## config.mk

```make
export PLATFORM = asap7
export DESIGN_NAME = serial_subtractor_flat
export DESIGN_NICKNAME = d
export VERILOG_FILES = /design/src/rtl/serial_sub_pkg.sv /design/src/rtl/serial_subtractor_if.sv /design/src/rtl/half_subtractor.sv /design/src/rtl/serial_subtractor.sv /design/src/flat_wrapper.sv
export SDC_FILE = /design/constraint.sdc
export NUM_CORES = 1
export LEC_CHECK = 0
export BUFFER_PORTS_ARGS = -buffer_cell BUFx4_ASAP7_75t_R
export CORE_MARGIN = 1.2
export CORE_UTILIZATION = 30
export CORNER = BC
export CTS_BUF_LIST = BUFx4_ASAP7_75t_R BUFx8_ASAP7_75t_R
export DETAILED_ROUTE_END_ITERATION = 6
export GPL_ROUTABILITY_DRIVEN = 0
export MAX_ROUTING_LAYER = M5
export PLACE_DENSITY = 0.57
export SYNTH_ARGS = -nofsm -noshare
export SYNTH_HDL_FRONTEND = slang
export SYNTH_SLANG_ARGS = --single-unit
```

## constraint.sdc

```tcl
# times in ps, capacitances in fF
create_clock -name clk -period 345 [get_ports clk]
set_input_delay 86.25 -clock clk [delete_from_list [all_inputs] [get_ports clk]]
set_output_delay 86.25 -clock clk [all_outputs]
set_load 5 [all_outputs]
```

## src/rtl/serial_sub_pkg.sv

```systemverilog
// rtl/serial_sub_pkg.sv - shared state encoding and sizing helpers for the bit-serial subtractor
package serial_sub_pkg;

    localparam int WIDTH_MAX = 32;

    typedef logic [1:0] state_t;

    localparam state_t ST_IDLE = 2'd0;
    localparam state_t ST_RUN  = 2'd1;
    localparam state_t ST_DONE = 2'd2;

    // A 1-bit operand still needs a 1-bit counter, hence the floor of 1.
    function automatic int cnt_width(input int width);
        return (width <= 1) ? 1 : $clog2(width);
    endfunction

endpackage

```

## src/rtl/serial_subtractor_if.sv

```systemverilog
// rtl/serial_subtractor_if.sv - request/result bundle for serial_subtractor (ovf under SERIAL_SUB_OVF_EN)
interface serial_subtractor_if #(parameter int WIDTH = 8);

    logic             start;
    logic [WIDTH-1:0] a;
    logic [WIDTH-1:0] b;
    logic             busy;
    logic             done;
    logic [WIDTH-1:0] diff;
    logic             borrow;
`ifdef SERIAL_SUB_OVF_EN
    logic             ovf;
`endif

    modport master (
        output start, a, b,
        input  busy, done, diff, borrow
`ifdef SERIAL_SUB_OVF_EN
        , input ovf
`endif
    );

    modport slave (
        input  start, a, b,
        output busy, done, diff, borrow
`ifdef SERIAL_SUB_OVF_EN
        , output ovf
`endif
    );

endinterface

```

## src/rtl/half_subtractor.sv

```systemverilog
// rtl/half_subtractor.sv - one-bit half subtractor, two of which form the per-bit full subtractor
module half_subtractor (
    input  logic x,
    input  logic y,
    output logic d,
    output logic bo
);

    assign d  = x ^ y;
    assign bo = ~x & y;

endmodule

```

## src/rtl/serial_subtractor.sv

```systemverilog
// rtl/serial_subtractor.sv - bit-serial a-b, LSB first, registered borrow; SERIAL_SUB_OVF_EN adds ovf
module serial_subtractor
    import serial_sub_pkg::*;
#(
    parameter int WIDTH = 8
) (
    input  logic                 clk,
    input  logic                 rst_n,
    serial_subtractor_if.slave   bus
);

    localparam int CW = cnt_width(WIDTH);

    state_t           state;
    logic [WIDTH-1:0] a_sr;
    logic [WIDTH-1:0] b_sr;
    logic [WIDTH-1:0] res_sr;
    logic [WIDTH-1:0] res_next;
    logic [CW-1:0]    cnt;
    logic             borrow_r;
    logic             d1;
    logic             bo1;
    logic             d_bit;
    logic             bo2;
    logic             bout;
    logic             last;
    logic             accept;
    logic             done_r;
    logic [WIDTH-1:0] diff_r;
    logic             borrow_out_r;

    half_subtractor u_hs_ab (.x(a_sr[0]), .y(b_sr[0]), .d(d1),    .bo(bo1));
    half_subtractor u_hs_bi (.x(d1),      .y(borrow_r), .d(d_bit), .bo(bo2));

    assign bout   = bo1 | bo2;
    assign last   = (cnt == CW'(WIDTH - 1));
    assign accept = bus.start && (state == ST_IDLE || state == ST_DONE);

    // Result fills from the MSB side so the LSB lands at bit 0 after WIDTH shifts.
    always_comb begin
        res_next            = res_sr >> 1;
        res_next[WIDTH-1]   = d_bit;
    end

`ifdef SERIAL_SUB_OVF_EN
    logic a_msb_r;
    logic b_msb_r;
    logic ovf_r;

    always_ff @(posedge clk or negedge rst_n) begin
        if (!rst_n) begin
            a_msb_r <= 1'b0;
            b_msb_r <= 1'b0;
            ovf_r   <= 1'b0;
        end else if (accept) begin
            a_msb_r <= bus.a[WIDTH-1];
            b_msb_r <= bus.b[WIDTH-1];
        end else if (state == ST_RUN && last) begin
            ovf_r   <= (a_msb_r ^ b_msb_r) & (d_bit ^ a_msb_r);
        end
    end

    assign bus.ovf = ovf_r;
`endif

    always_ff @(posedge clk or negedge rst_n) begin
        if (!rst_n) begin
            state        <= ST_IDLE;
            a_sr         <= '0;
            b_sr         <= '0;
            res_sr       <= '0;
            cnt          <= '0;
            borrow_r     <= 1'b0;
            done_r       <= 1'b0;
            diff_r       <= '0;
            borrow_out_r <= 1'b0;
        end else begin
            done_r <= 1'b0;
            if (accept) begin
                a_sr     <= bus.a;
                b_sr     <= bus.b;
                res_sr   <= '0;
                cnt      <= '0;
                borrow_r <= 1'b0;
                state    <= ST_RUN;
            end else if (state == ST_RUN) begin
                a_sr     <= a_sr >> 1;
                b_sr     <= b_sr >> 1;
                res_sr   <= res_next;
                borrow_r <= bout;
                cnt      <= cnt + CW'(1);
                if (last) begin
                    diff_r       <= res_next;
                    borrow_out_r <= bout;
                    done_r       <= 1'b1;
                    state        <= ST_DONE;
                end
            end else begin
                state <= ST_IDLE;
            end
        end
    end

    assign bus.busy   = (state == ST_RUN);
    assign bus.done   = done_r;
    assign bus.diff   = diff_r;
    assign bus.borrow = borrow_out_r;

endmodule

```

## src/flat_wrapper.sv

```systemverilog
// flat-port wrapper written by rule: the top's interface ports become plain ports
module serial_subtractor_flat import serial_sub_pkg::*;
#(
    parameter int WIDTH = 8
)
  (clk, rst_n, bus_start, bus_a, bus_b, bus_busy, bus_done, bus_diff, bus_borrow);
  serial_subtractor_if #(.WIDTH(WIDTH)) bus_i ();
  input  logic clk;
  input  logic rst_n;
  input wire logic [$bits(bus_i.start)-1:0] bus_start;
  input wire logic [$bits(bus_i.a)-1:0] bus_a;
  input wire logic [$bits(bus_i.b)-1:0] bus_b;
  output wire logic [$bits(bus_i.busy)-1:0] bus_busy;
  output wire logic [$bits(bus_i.done)-1:0] bus_done;
  output wire logic [$bits(bus_i.diff)-1:0] bus_diff;
  output wire logic [$bits(bus_i.borrow)-1:0] bus_borrow;
  assign bus_i.start = bus_start;
  assign bus_i.a = bus_a;
  assign bus_i.b = bus_b;
  assign bus_busy = bus_i.busy;
  assign bus_done = bus_i.done;
  assign bus_diff = bus_i.diff;
  assign bus_borrow = bus_i.borrow;
  serial_subtractor #(.WIDTH(WIDTH)) u_core (.clk(clk), .rst_n(rst_n), .bus(bus_i));
endmodule
```

# Word-level counts from Yosys, hierarchy flattened

Index checks and enable logic that the tools add are counted.

Flip-flop bits (word level): 40
Output and inout port bits: 11
Latch bits: 0
Memory bits (writable): 0
Logic and storage cells: 43
Input bits: 19
Memory bits (read-only): 0
Memories kept: 0

Reductions and logical operators: 5
Add/subtract/negate cells: 1
Divide/modulo/power cells: 0
Multiplexer cells: 16
Shift operators: 0
$mul: 0
Equality and inequality tests: 4
Bitwise gates (word level): 8
Order comparisons: 0

Operators with widths:

| kind                                           | number |
|---|---|
| two-way mux 8 bit                              | 6 |
| two-way mux 2 bit                              | 3 |
| two-way mux 3 bit                              | 2 |
| two-way mux 1 bit                              | 5 |
| adder 3 x 1 -> 3 bit (second input constant)   | 1 |
| == test 3 bit (second input constant)          | 1 |
| != test 3 x 1 -> 1 bit (second input constant) | 1 |
| inverter 1 bit                                 | 3 |
| AND reduction 3 bit                            | 1 |
| bitwise AND 1 bit                              | 2 |
| == test 2 x 1 -> 1 bit (second input constant) | 1 |
| == test 2 bit (second input constant)          | 1 |
| logical NOT 2 bit                              | 1 |
| nonzero test 2 bit                             | 1 |
| bitwise XOR 1 bit                              | 2 |
| logical AND 1 bit                              | 1 |
| logical OR 1 bit                               | 1 |
| bitwise OR 1 bit                               | 1 |

# Depth between registers and ports, before layout

Gate-level depths: netlist of run 1.

Depth after elaboration: 6
Gate-level depth with buffers: 6

# Modules after synthesis

Synthesis of run 1 repeated with hierarchy kept, for this count alone.

Cells, all modules: 183
Area, all modules: 28.927 µm²

Modules (own cells, without submodules):

| module            | sequential area each (µm²) | cells an instance | area each (µm²) | instances |
|---|---|---|---|---|
| serial_subtractor | 14.784                     | 177               | 28.198          | 1 |
| half_subtractor   | 0.000                      | 3                 | 0.364           | 2 |

# Worst setup path before layout of run 1

Ideal clock, no wire load.

Kind: flip-flop to output port
Start point: register u_core.state[0]
End point: output port bus_busy
Data required time: 258.8 ps
Arrival: 109.6 ps
Path buffers: 2
Stages on the path, launching flop included: 6
Slack: 149.2 ps
Cell sequence: DFFASRHQNx1 BUFx6f INVx4 NAND2x2 INVx3 BUFx6f

Cells in the longest elaborated chain, start to end: 1

Ends and longest elaborated chain:

| item                   | RTL line                 | RTL |
|---|---|---|
| start, declared        | serial_subtractor.sv:14  | `state_t state;` |
| start signal, assigned | serial_subtractor.sv:68  | `state <= ST_IDLE;` |
| start signal, assigned | serial_subtractor.sv:85  | `state <= ST_RUN;` |
| start signal, assigned | serial_subtractor.sv:96  | `state <= ST_DONE;` |
| == test 2 x 1 -> 1 bit | serial_subtractor.sv:104 | `assign bus.busy = (state == ST_RUN);` |
| end, declared          | flat_wrapper.sv:13       | `output wire logic [$bits(bus_i.busy)-1:0] bus_busy;` |

Every way passes these cells.

# Worst setup path after layout of run 1

Ends and elaborated chain as after synthesis.

==> results of run 1 <==
## report_power, final
part / switching (mW) / internal (mW)
logic: 0.246 / 0.207
registers: 0.0590 / 0.281
clock network: 0.0575 / 0.0446
total: 0.363 / 0.532
## per-layer routing
| layer | GRT usage, % | part of all wire [%] | vias to the layer above |
|---|---|---|---|
| M1 | - | - | 682 |
| M2 | 10.4 | 44 | 1028 |
| M3 | 8.16 | 46 | 85 |
| M4 | 1.42 | 6.3 | 17 |
| M5 | 1.32 | 3.1 | 0 |
| M6 | - | 0 | 0 |
| M7 | - | 0 | - |
## registers in the layout, summed over array words and instances (netlist names), 2 cells and up
signal and cells:
u_core.bus.diff 8, u_core.res_sr 7, u_core.b_sr 8, u_core.cnt 3, u_core.state 2, u_core.a_sr 8
## cells in the mapped netlist (all sizes together)
cell | count | share of area [%]
INV | 36 | 5.8
AND2 | 1 | 0.31
AND4 | 9 | 3.2
AO32 | 3 | 1.2
OR3 | 7 | 2.2
NAND2 | 2 | 1.0
TIEHI | 1 | 0.15
AOI21 | 8 | 3.3
AO31 | 7 | 5.8
DFFASRHQN | 39 | 52
FA | 1 | 0.72
AND3 | 15 | 4.6
OA211 | 1 | 0.41
NOR2 | 1 | 0.31
OAI22 | 7 | 3.6
BUF | 14 | 4.9
NOR3 | 1 | 0.57
AO21 | 9 | 2.8
AO221 | 9 | 5.0
OA31 | 2 | 1.5
OA21 | 1 | 0.36
## critical path, cell delays in order, from the launching register on
cell and delay, ps:
DFFASRHQNx1 51, INVx4 19, NAND2x2 32, INVx3 17
BUFx4 27
## metrics by stage
step / total power, mW / std cells
after CTS: 0.902 / 307
after global routing: 0.930 / 307
after floorplan: 0.746 / 212
after global placement: 0.796 / 299
after detailed placement: 0.801 / 299
final: 0.895 / 307
## logic make-up (layout without fill, tap and decap cells)
family,Yosys count,in the layout,synth area share (%)
buffers and inverters,50,75,10.8
AO/OA/AOI/OAI,47,47,24.0
flip-flops,39,39,52.2
AND/OR/NAND/NOR,36,36,12.2
adder cells (fa/ha/maj),1,1,0.720
other,1,39,0.154
## layout make-up
| type | instances | area [um^2] |
|---|---|---|
| Clock buffer | 6 | 0.612 |
| Clock inverter | 2 | 0.146 |
| Fill cell | 485 | 56.8 |
| Inverter | 36 | 1.65 |
| Multi-Input combinational cell | 84 | 10.5 |
| Sequential cell | 39 | 14.8 |
| Tap cell | 70 | 2.04 |
| Tie cell | 39 | 1.71 |
| Timing Repair Buffer | 31 | 3.13 |
## worst max path at each step
stage                          from       end  slack [ps]  depth (start not counted)
detailed placement  u_core.state[0]  bus_busy         113                          4
floorplan           u_core.state[0]  bus_busy         149                          5
global placement    u_core.state[0]  bus_busy         114                          4
finish              u_core.state[0]  bus_busy          64                          4
CTS                 u_core.state[0]  bus_busy          65                          4
global route        u_core.state[0]  bus_busy          56                          4
==> impl_metrics.csv, run 1 <==
group,metric,value,unit
setup_path,required,259,ps
grt,grt_max_degree,40,
clock_tree,cts_setup_buffers,0,
placement,port_buffers,29,
floorplan,dieArea,147,um^2
setup_path,reg2reg_to,"u_core.b_sr[0]",
clock_tree,insertion_delay,42,ps
setup_path,r2r-start,"u_core.state[0]",
worst_hold_path,hold_path_class,"register to register",
final_layout,drive_gt1_share,26.2,%
setup_path,ff2ff_path_depth,4,
setup_path,worstSetupEndpointType,"output port",
run_status,outcome,"completed",
timing,setup_tns,0,ps
timing,whs,39.2,ps
clock_tree,ctsRootBufferMaster,"BUFx4",
synthesis,yosys_warnings,1,
final_layout,n_antenna_cell,0,
worst_hold_path,holdPathStages,1,
clock_tree,cts_tree,"done",
drt,ant_nets,0,
placement,dp_slack,113,ps
pwr,max-vdd-ir-drop,0.00506,V
floorplan,row_count,35,
setup_path,cp-start-kind,"register",
timing,finalSetupViolations,0,
floorplan,core,91.3,um^2
timing,fmax,3560,MHz
worst_hold_path,worstHoldStart,"u_core.borrow_r",
timing,rsz0062_at_grt,"no",
setup_path,worst-path-max-fanout,21,
drt,drt_iter0_drc,52,
final_layout,nNetsFinal,256,
synthesis,synthCells,174,
clock_tree,htree_levels,2,
timing,min_period,281,ps
grt,grt_pass1_vias,1719,
drt,drc_errors,0,
final_layout,utilization,37.8,%
floorplan,io_pins,30,
final_layout,syn2layout_area_growth,21.9,%
drt,first_pass_iters,4,
grt,grt-ovfl-total,0,
drt,m3WireLength,227,um
clock_tree,cts_max_path_buffers,2,
setup_path,rrSetupSlack,147,ps
final_layout,fin_area,34.5,um^2
run,cap_violations,0,
pwr,p_leak,13.7,nW
clock_tree,cts-resized-gates,0,
timing,period_share,81.5,%
placement,hpwl,358,um
drt,vias,1812,
final_layout,final_cell_mix,"DFFASRHQNx1, TIEHIx1, BUFx4",
floorplan,die_x,12.1,um
drt,routedLengthm2,217,um
grt,grt_pass1_wl,839,um
timing,skew,2.26,ps
placement,placedInstanceArea,33.8,um^2
synthesis,synth_area,28.3,um^2
drt,routedWlPerCell,1.60,um
synthesis,yosys_register_bits,39,
floorplan,start_util,31.0,%
pwr,power.density,25900,nW/um^2
drt,via_per_inst,5.90,
synthesis,synth.distinct_cells,27,
clock_tree,cts_sinks,39,
clock_tree,clkTransAtPathRegs,17,ps
clock_tree,holdBufCountCts,0,
timing,layout_setup_ws,63.8,ps
setup_path,path_class,"register to output port",
floorplan,die_h,12.1,um
drt,routed_wl,491,um
setup_path,critPathArrivalTime,195,ps
timing,maxSlewHeadroom,74.3,%
timing,tightest_slew,82.1,ps
synthesis,seq_area_frac_synth,52.2,%
timing,hold_violations,0,
drt,wl_m4,31,um
worst_hold_path,hold_end,"u_core.borrow_r",
grt,grtUsageTotal,5.66,%
timing,slew_violations,0,
synthesis,synth.avg_cell_area,0.163,um^2
clock_tree,cts_buffers,5,
(Power assumes the default switching activity.)
==> inputs of run 2 (changes only) <==
Settings changed: PLACE_DENSITY 0.57 to 0.59.
Clock period 345 ps to 250 ps, I/O delays scaled along.
==> run 2 against run 1 <==
Compared with the run above: via count shrank 1.5%; power grew 39%; non-clock buffer count grew 1; critical path type unchanged; critical endpoint unchanged; largest cell class unchanged.
==> impl_metrics.csv, run 2 (synthesis gave the netlist of run 1 again) <==
group,metric,value,unit
run_status,outcome,"completed",
timing,rsz0062_at_grt,"no",
floorplan,die_x,12.1,um
setup_path,critPathLaunch,"u_core.state[1]",
timing,fmax,4160,MHz
grt,grtUsageTotal,5.19,%
setup_path,cpLargestDelayFamily,"flip-flops",
setup_path,crit_chain,"NAND2x2, INVx3, BUFx4",
floorplan,row_count,35,
final_layout,fill_cells,439,
timing,maxSlewHeadroom,73.3,%
clock_tree,holdBufCountCts,0,
final_layout,final_cell_mix,"DFFASRHQNx1, TIEHIx1, INVx1, BUFx4, AND3x1",
grt,grt_pass1_wl,776,um
drt,via_per_inst,5.80,
run,cap_violations,0,
setup_path,path_class,"register to output port",
drt,drc_errors,0,
setup_path,worstSetupEndpointType,"output port",
final_layout,syn2layout_area_growth,22.4,%
pwr,max-vdd-ir-drop,0.00591,V
final_layout,n_antenna_cell,0,
drt,dr.max_layer_used,"M5",
worst_hold_path,hold_path_class,"input pin to async pin",
setup_path,slowest_stage,"DFFASRHQNx1",
drt,first_pass_iters,3,
pwr,p_leak,13.8,nW
timing,hold_violations,0,
clock_tree,ctsRootBufferMaster,"BUFx4",
grt,grt_max_degree,40,
drt,routedLengthm2,206,um
placement,hpwl,337,um
drt,m3WireLength,202,um
pwr,power.density,35800,nW/um^2
setup_path,critPathBufInv,2,
setup_path,cp-start-kind,"register",
floorplan,dieArea,147,um^2
clock_tree,cts_tree,"done",
setup_path,cpPeakStageDelay,74,ps
drt,wl_m4,29,um
setup_path,r2r-start,"u_core.state[1]",
timing,tightest_slew,85.3,ps
drt,routedWlPerCell,1.49,um
final_layout,drive_gt1_share,26.5,%
floorplan,die_h,12.1,um
setup_path,worst-path-max-fanout,14,
clock_tree,cts_max_path_buffers,2,
clock_tree,cts-resized-gates,0,
timing,slew_violations,0,
timing,skew,3.48,ps
setup_path,critPathArrivalTime,178,ps
timing,min_period,240,ps
placement,port_buffers,29,
clock_tree,clkTransAtPathRegs,16,ps
timing,setup_tns,0,ps
timing,finalSetupViolations,0,
clock_tree,htree_levels,2,
drt,routed_wl,460,um
clock_tree,cts_buffers,5,
clock_tree,cts_sinks,39,
clock_tree,cts_setup_buffers,0,
timing,period_share,96.2,%
floorplan,io_pins,30,
final_layout,nNetsFinal,257,
drt,vias,1785,
setup_path,required,188,ps
drt,ant_nets,0,
grt,grt_pass1_vias,1667,
drt,drt_iter0_drc,66,
clock_tree,insertion_delay,42,ps
floorplan,start_util,31.0,%
timing,whs,29.6,ps
grt,grt-ovfl-total,0,
floorplan,core,91.3,um^2
==> run 2: changes by cell type in the layout (fill, tap and decap cells not counted) <==
cell   delta
BUFx8     +1
INVx3     -1
BUFx3     +1
INVx2     +1
BUFx4     -1
==> run 2: worst paths after layout <==
path | to | slack (ps) | cells past startpoint
max | bus_busy | 10 | 3
min | u_core.res_sr[3] | 30 | 1
max reg2reg | u_core.bus.diff[0] | 53 | 3
min reg2reg | u_core.borrow_r | 39 | 1
max in group asynchronous | u_core.cnt[1] | 197 | 1
min in group clk | u_core.a_sr[7] | 38 | 2
==> run 2: power by group <==
group,internal (mW),leakage [nW],switching [mW],total [mW]
clock network,0.0692,0.614,0.0769,0.146
logic,0.289,8.74,0.330,0.619
registers,0.388,4.45,0.0882,0.476
total,0.747,13.8,0.495,1.24
==> run 2: layer usage <==
metal	vias to the layer above	GRT usage, %
M7	-	-
M6	0	-
M5	0	1.74
M4	18	1.10
M3	77	7.00
M2	1006	9.85
M1	684	-
==> run 2: cell type report <==
cell class / instances / area (um^2) / share of cell area, %
well taps: 70 / 2.04 / 5.88
tie cells: 39 / 1.71 / 4.92
repair buffers: 32 / 3.22 / 9.29
clock buffers: 6 / 0.685 / 1.98
clock inverters: 2 / 0.131 / 0.378
flip-flops and latches: 39 / 14.8 / 42.6
multi-input cells: 84 / 10.5 / 30.2
inverters: 36 / 1.65 / 4.75
==> run 2: per-stage QoR <==
| step | power [mW] | utilization, % | instances | setup slack (ps) | area [um^2] |
|---|---|---|---|---|---|
| after floorplan | 1.03 | - | 212 | 77.9 | 30.0 |
| after global routing | 1.29 | 38.0 | 308 | 4.37 | 34.7 |
| final | 1.24 | 38.0 | 308 | 9.56 | 34.7 |
| after CTS | 1.25 | 38.0 | 308 | 10.2 | 34.7 |
| after detailed placement | 1.11 | 37.1 | 300 | 56.1 | 33.9 |
| after global placement | 1.10 | 37.1 | 300 | 57.0 | 33.9 |
==> inputs of run 3 (changes only) <==
Settings changed: REMOVE_ABC_BUFFERS from default to 1.
==> run 3 against run 2 <==
Compared with the run above: final cell count unchanged; flip-flop and latch count stayed put; sequential share of layout area is the same; hold slack better by 2.5 ps; non-clock buffer count stayed put; first-iteration DRC count decreased by 44%; utilization unchanged; largest cell class unchanged; largest power group unchanged; highest routed layer unchanged.
==> impl_metrics.csv, run 3 (synthesis gave the netlist of run 1 again) <==
group,metric,value,unit
pwr,seqPwrFrac,38.2,%
placement,placedInstanceArea,33.9,um^2
clock_tree,cts_max_path_buffers,2,
clock_tree,cts_sinks,39,
placement,port_buffers,29,
drt,ant_nets,0,
floorplan,start_util,31.0,%
clock_tree,cts_tree,"done",
setup_path,ff2ff_path_depth,4,
timing,hold_violations,0,
pwr,power.density,35900,nW/um^2
clock_tree,cts_setup_buffers,0,
floorplan,dieArea,147,um^2
pwr,internal_power,0.747,mW
floorplan,io_pins,30,
setup_path,required,188,ps
setup_path,cp-start-kind,"register",
setup_path,critPathArrivalTime,180,ps
clock_tree,holdBufCountCts,0,
run_status,outcome,"completed",
grt,grtUsageTotal,5.37,%
timing,min_period,243,ps
setup_path,worst-path-max-fanout,14,
timing,slew_violations,0,
final_layout,nNetsFinal,257,
placement,hpwl,340,um
floorplan,die_h,12.1,um
timing,tightest_slew,81.8,ps
setup_path,path_class,"register to output port",
pwr,power_frac_comb,50.0,%
pwr,swShare,39.9,%
floorplan,core,91.3,um^2
drt,first_pass_iters,4,
pwr,max-vdd-ir-drop,0.00649,V
clock_tree,cts_buffers,5,
timing,setup_tns,0,ps
clock_tree,ctsRootBufferMaster,"BUFx4",
floorplan,die_x,12.1,um
final_layout,syn2layout_area_growth,22.4,%
timing,fmax,4120,MHz
run,cap_violations,0,
grt,grt_pass1_wl,800,um
grt,grt-ovfl-total,0,
timing,maxSlewHeadroom,74.4,%
pwr,p_leak,13.8,nW
pwr,p_sw,0.497,mW
clock_tree,cts-resized-gates,0,
drt,routed_wl,483,um
pwr,pwr-share-clk,11.8,%
final_layout,utilization,38.0,%
setup_path,worstSetupEndpointType,"output port",
clock_tree,insertion_delay,41,ps
grt,grt_max_degree,40,
timing,rsz0062_at_grt,"no",
final_layout,fin_area,34.7,um^2
timing,finalSetupViolations,0,
drt,via_per_inst,5.77,
drt,drt_iter0_drc,37,
final_layout,drive_gt1_share,26.5,%
floorplan,row_count,35,
drt,drc_errors,0,
clock_tree,htree_levels,2,
drt,vias,1777,
final_layout,n_antenna_cell,0,
timing,period_share,97.0,%
clock_tree,clkTransAtPathRegs,17,ps
grt,grt_pass1_vias,1687,
timing,skew,2.01,ps
final_layout,final_cell_mix,"DFFASRHQNx1, TIEHIx1, INVx1, BUFx4, AND3x1",
drt,routedWlPerCell,1.57,um
worst_hold_path,hold_path_class,"input pin to async pin",
-- run 3: cell counts in the layout (fill, tap and decap cells not counted) --
Identical to the previous run, type by type.
-- run 3: worst max-delay path: stages (launching register included) --
cell and delay [ps]:
DFFASRHQNx1 76, NAND2x2 21, INVx3 13, BUFx4 26
-- run 3: through the flow --
step / setup slack, ps / hold slack [ps] / power (mW) / cells
floorplan: 5.34 / 37.3 / 0.971 / 198
global placement: 53.5 / 38.7 / 1.10 / 300
detailed placement: 51.7 / 38.6 / 1.11 / 300
CTS: 8.15 / 34.2 / 1.25 / 308
global route: 0.396 / 31.7 / 1.29 / 308
finish: 7.42 / 32.1 / 1.24 / 308
-- run 3: path summary, 6_finish.rpt --
check                                    from                  to  slack (ps)
min in group clk           u_core.bus.diff[6]  u_core.bus.diff[6]          39
setup reg to reg              u_core.state[0]      u_core.a_sr[6]          46
hold / removal                          rst_n    u_core.res_sr[2]          32
setup / recovery              u_core.state[1]            bus_busy           7
max in group asynchronous               rst_n      u_core.a_sr[5]         199
hold reg to reg            u_core.bus.diff[6]  u_core.bus.diff[6]          39
-- run 3: layout make-up --
class                      instances  area, um^2
sequential                        39        14.8
clock inverter                     2       0.131
timing repair buffer              32        3.22
tap                               70        2.04
fill                             469        56.7
multi-input combinational         84        10.5
tie                               39        1.71
clock buffer                       6       0.685
inverter                          36        1.65
-- run 3: power groups by stage --
| stage | Sequential, mW | Combinational (mW) | Clock, mW |
|---|---|---|---|
| 3_3_place_gp | 0.481 | 0.622 | 0 |
| 6_report | 0.475 | 0.622 | 0.146 |
| 2_1_floorplan | 0.494 | 0.477 | 0 |
| 4_1_cts | 0.476 | 0.627 | 0.150 |
| 3_5_place_dp | 0.483 | 0.625 | 0 |
| 5_1_grt | 0.483 | 0.652 | 0.157 |
-- run 3: layer usage --
| metal | track usage, % | routed length [um] | part of all wire, % |
|---|---|---|---|
| M7 | - | 0 | 0 |
| M6 | - | 0 | 0 |
| M5 | 1.19 | 16 | 3.3 |
| M4 | 1.34 | 35 | 7.2 |
| M3 | 7.82 | 233 | 48 |
| M2 | 9.89 | 197 | 41 |
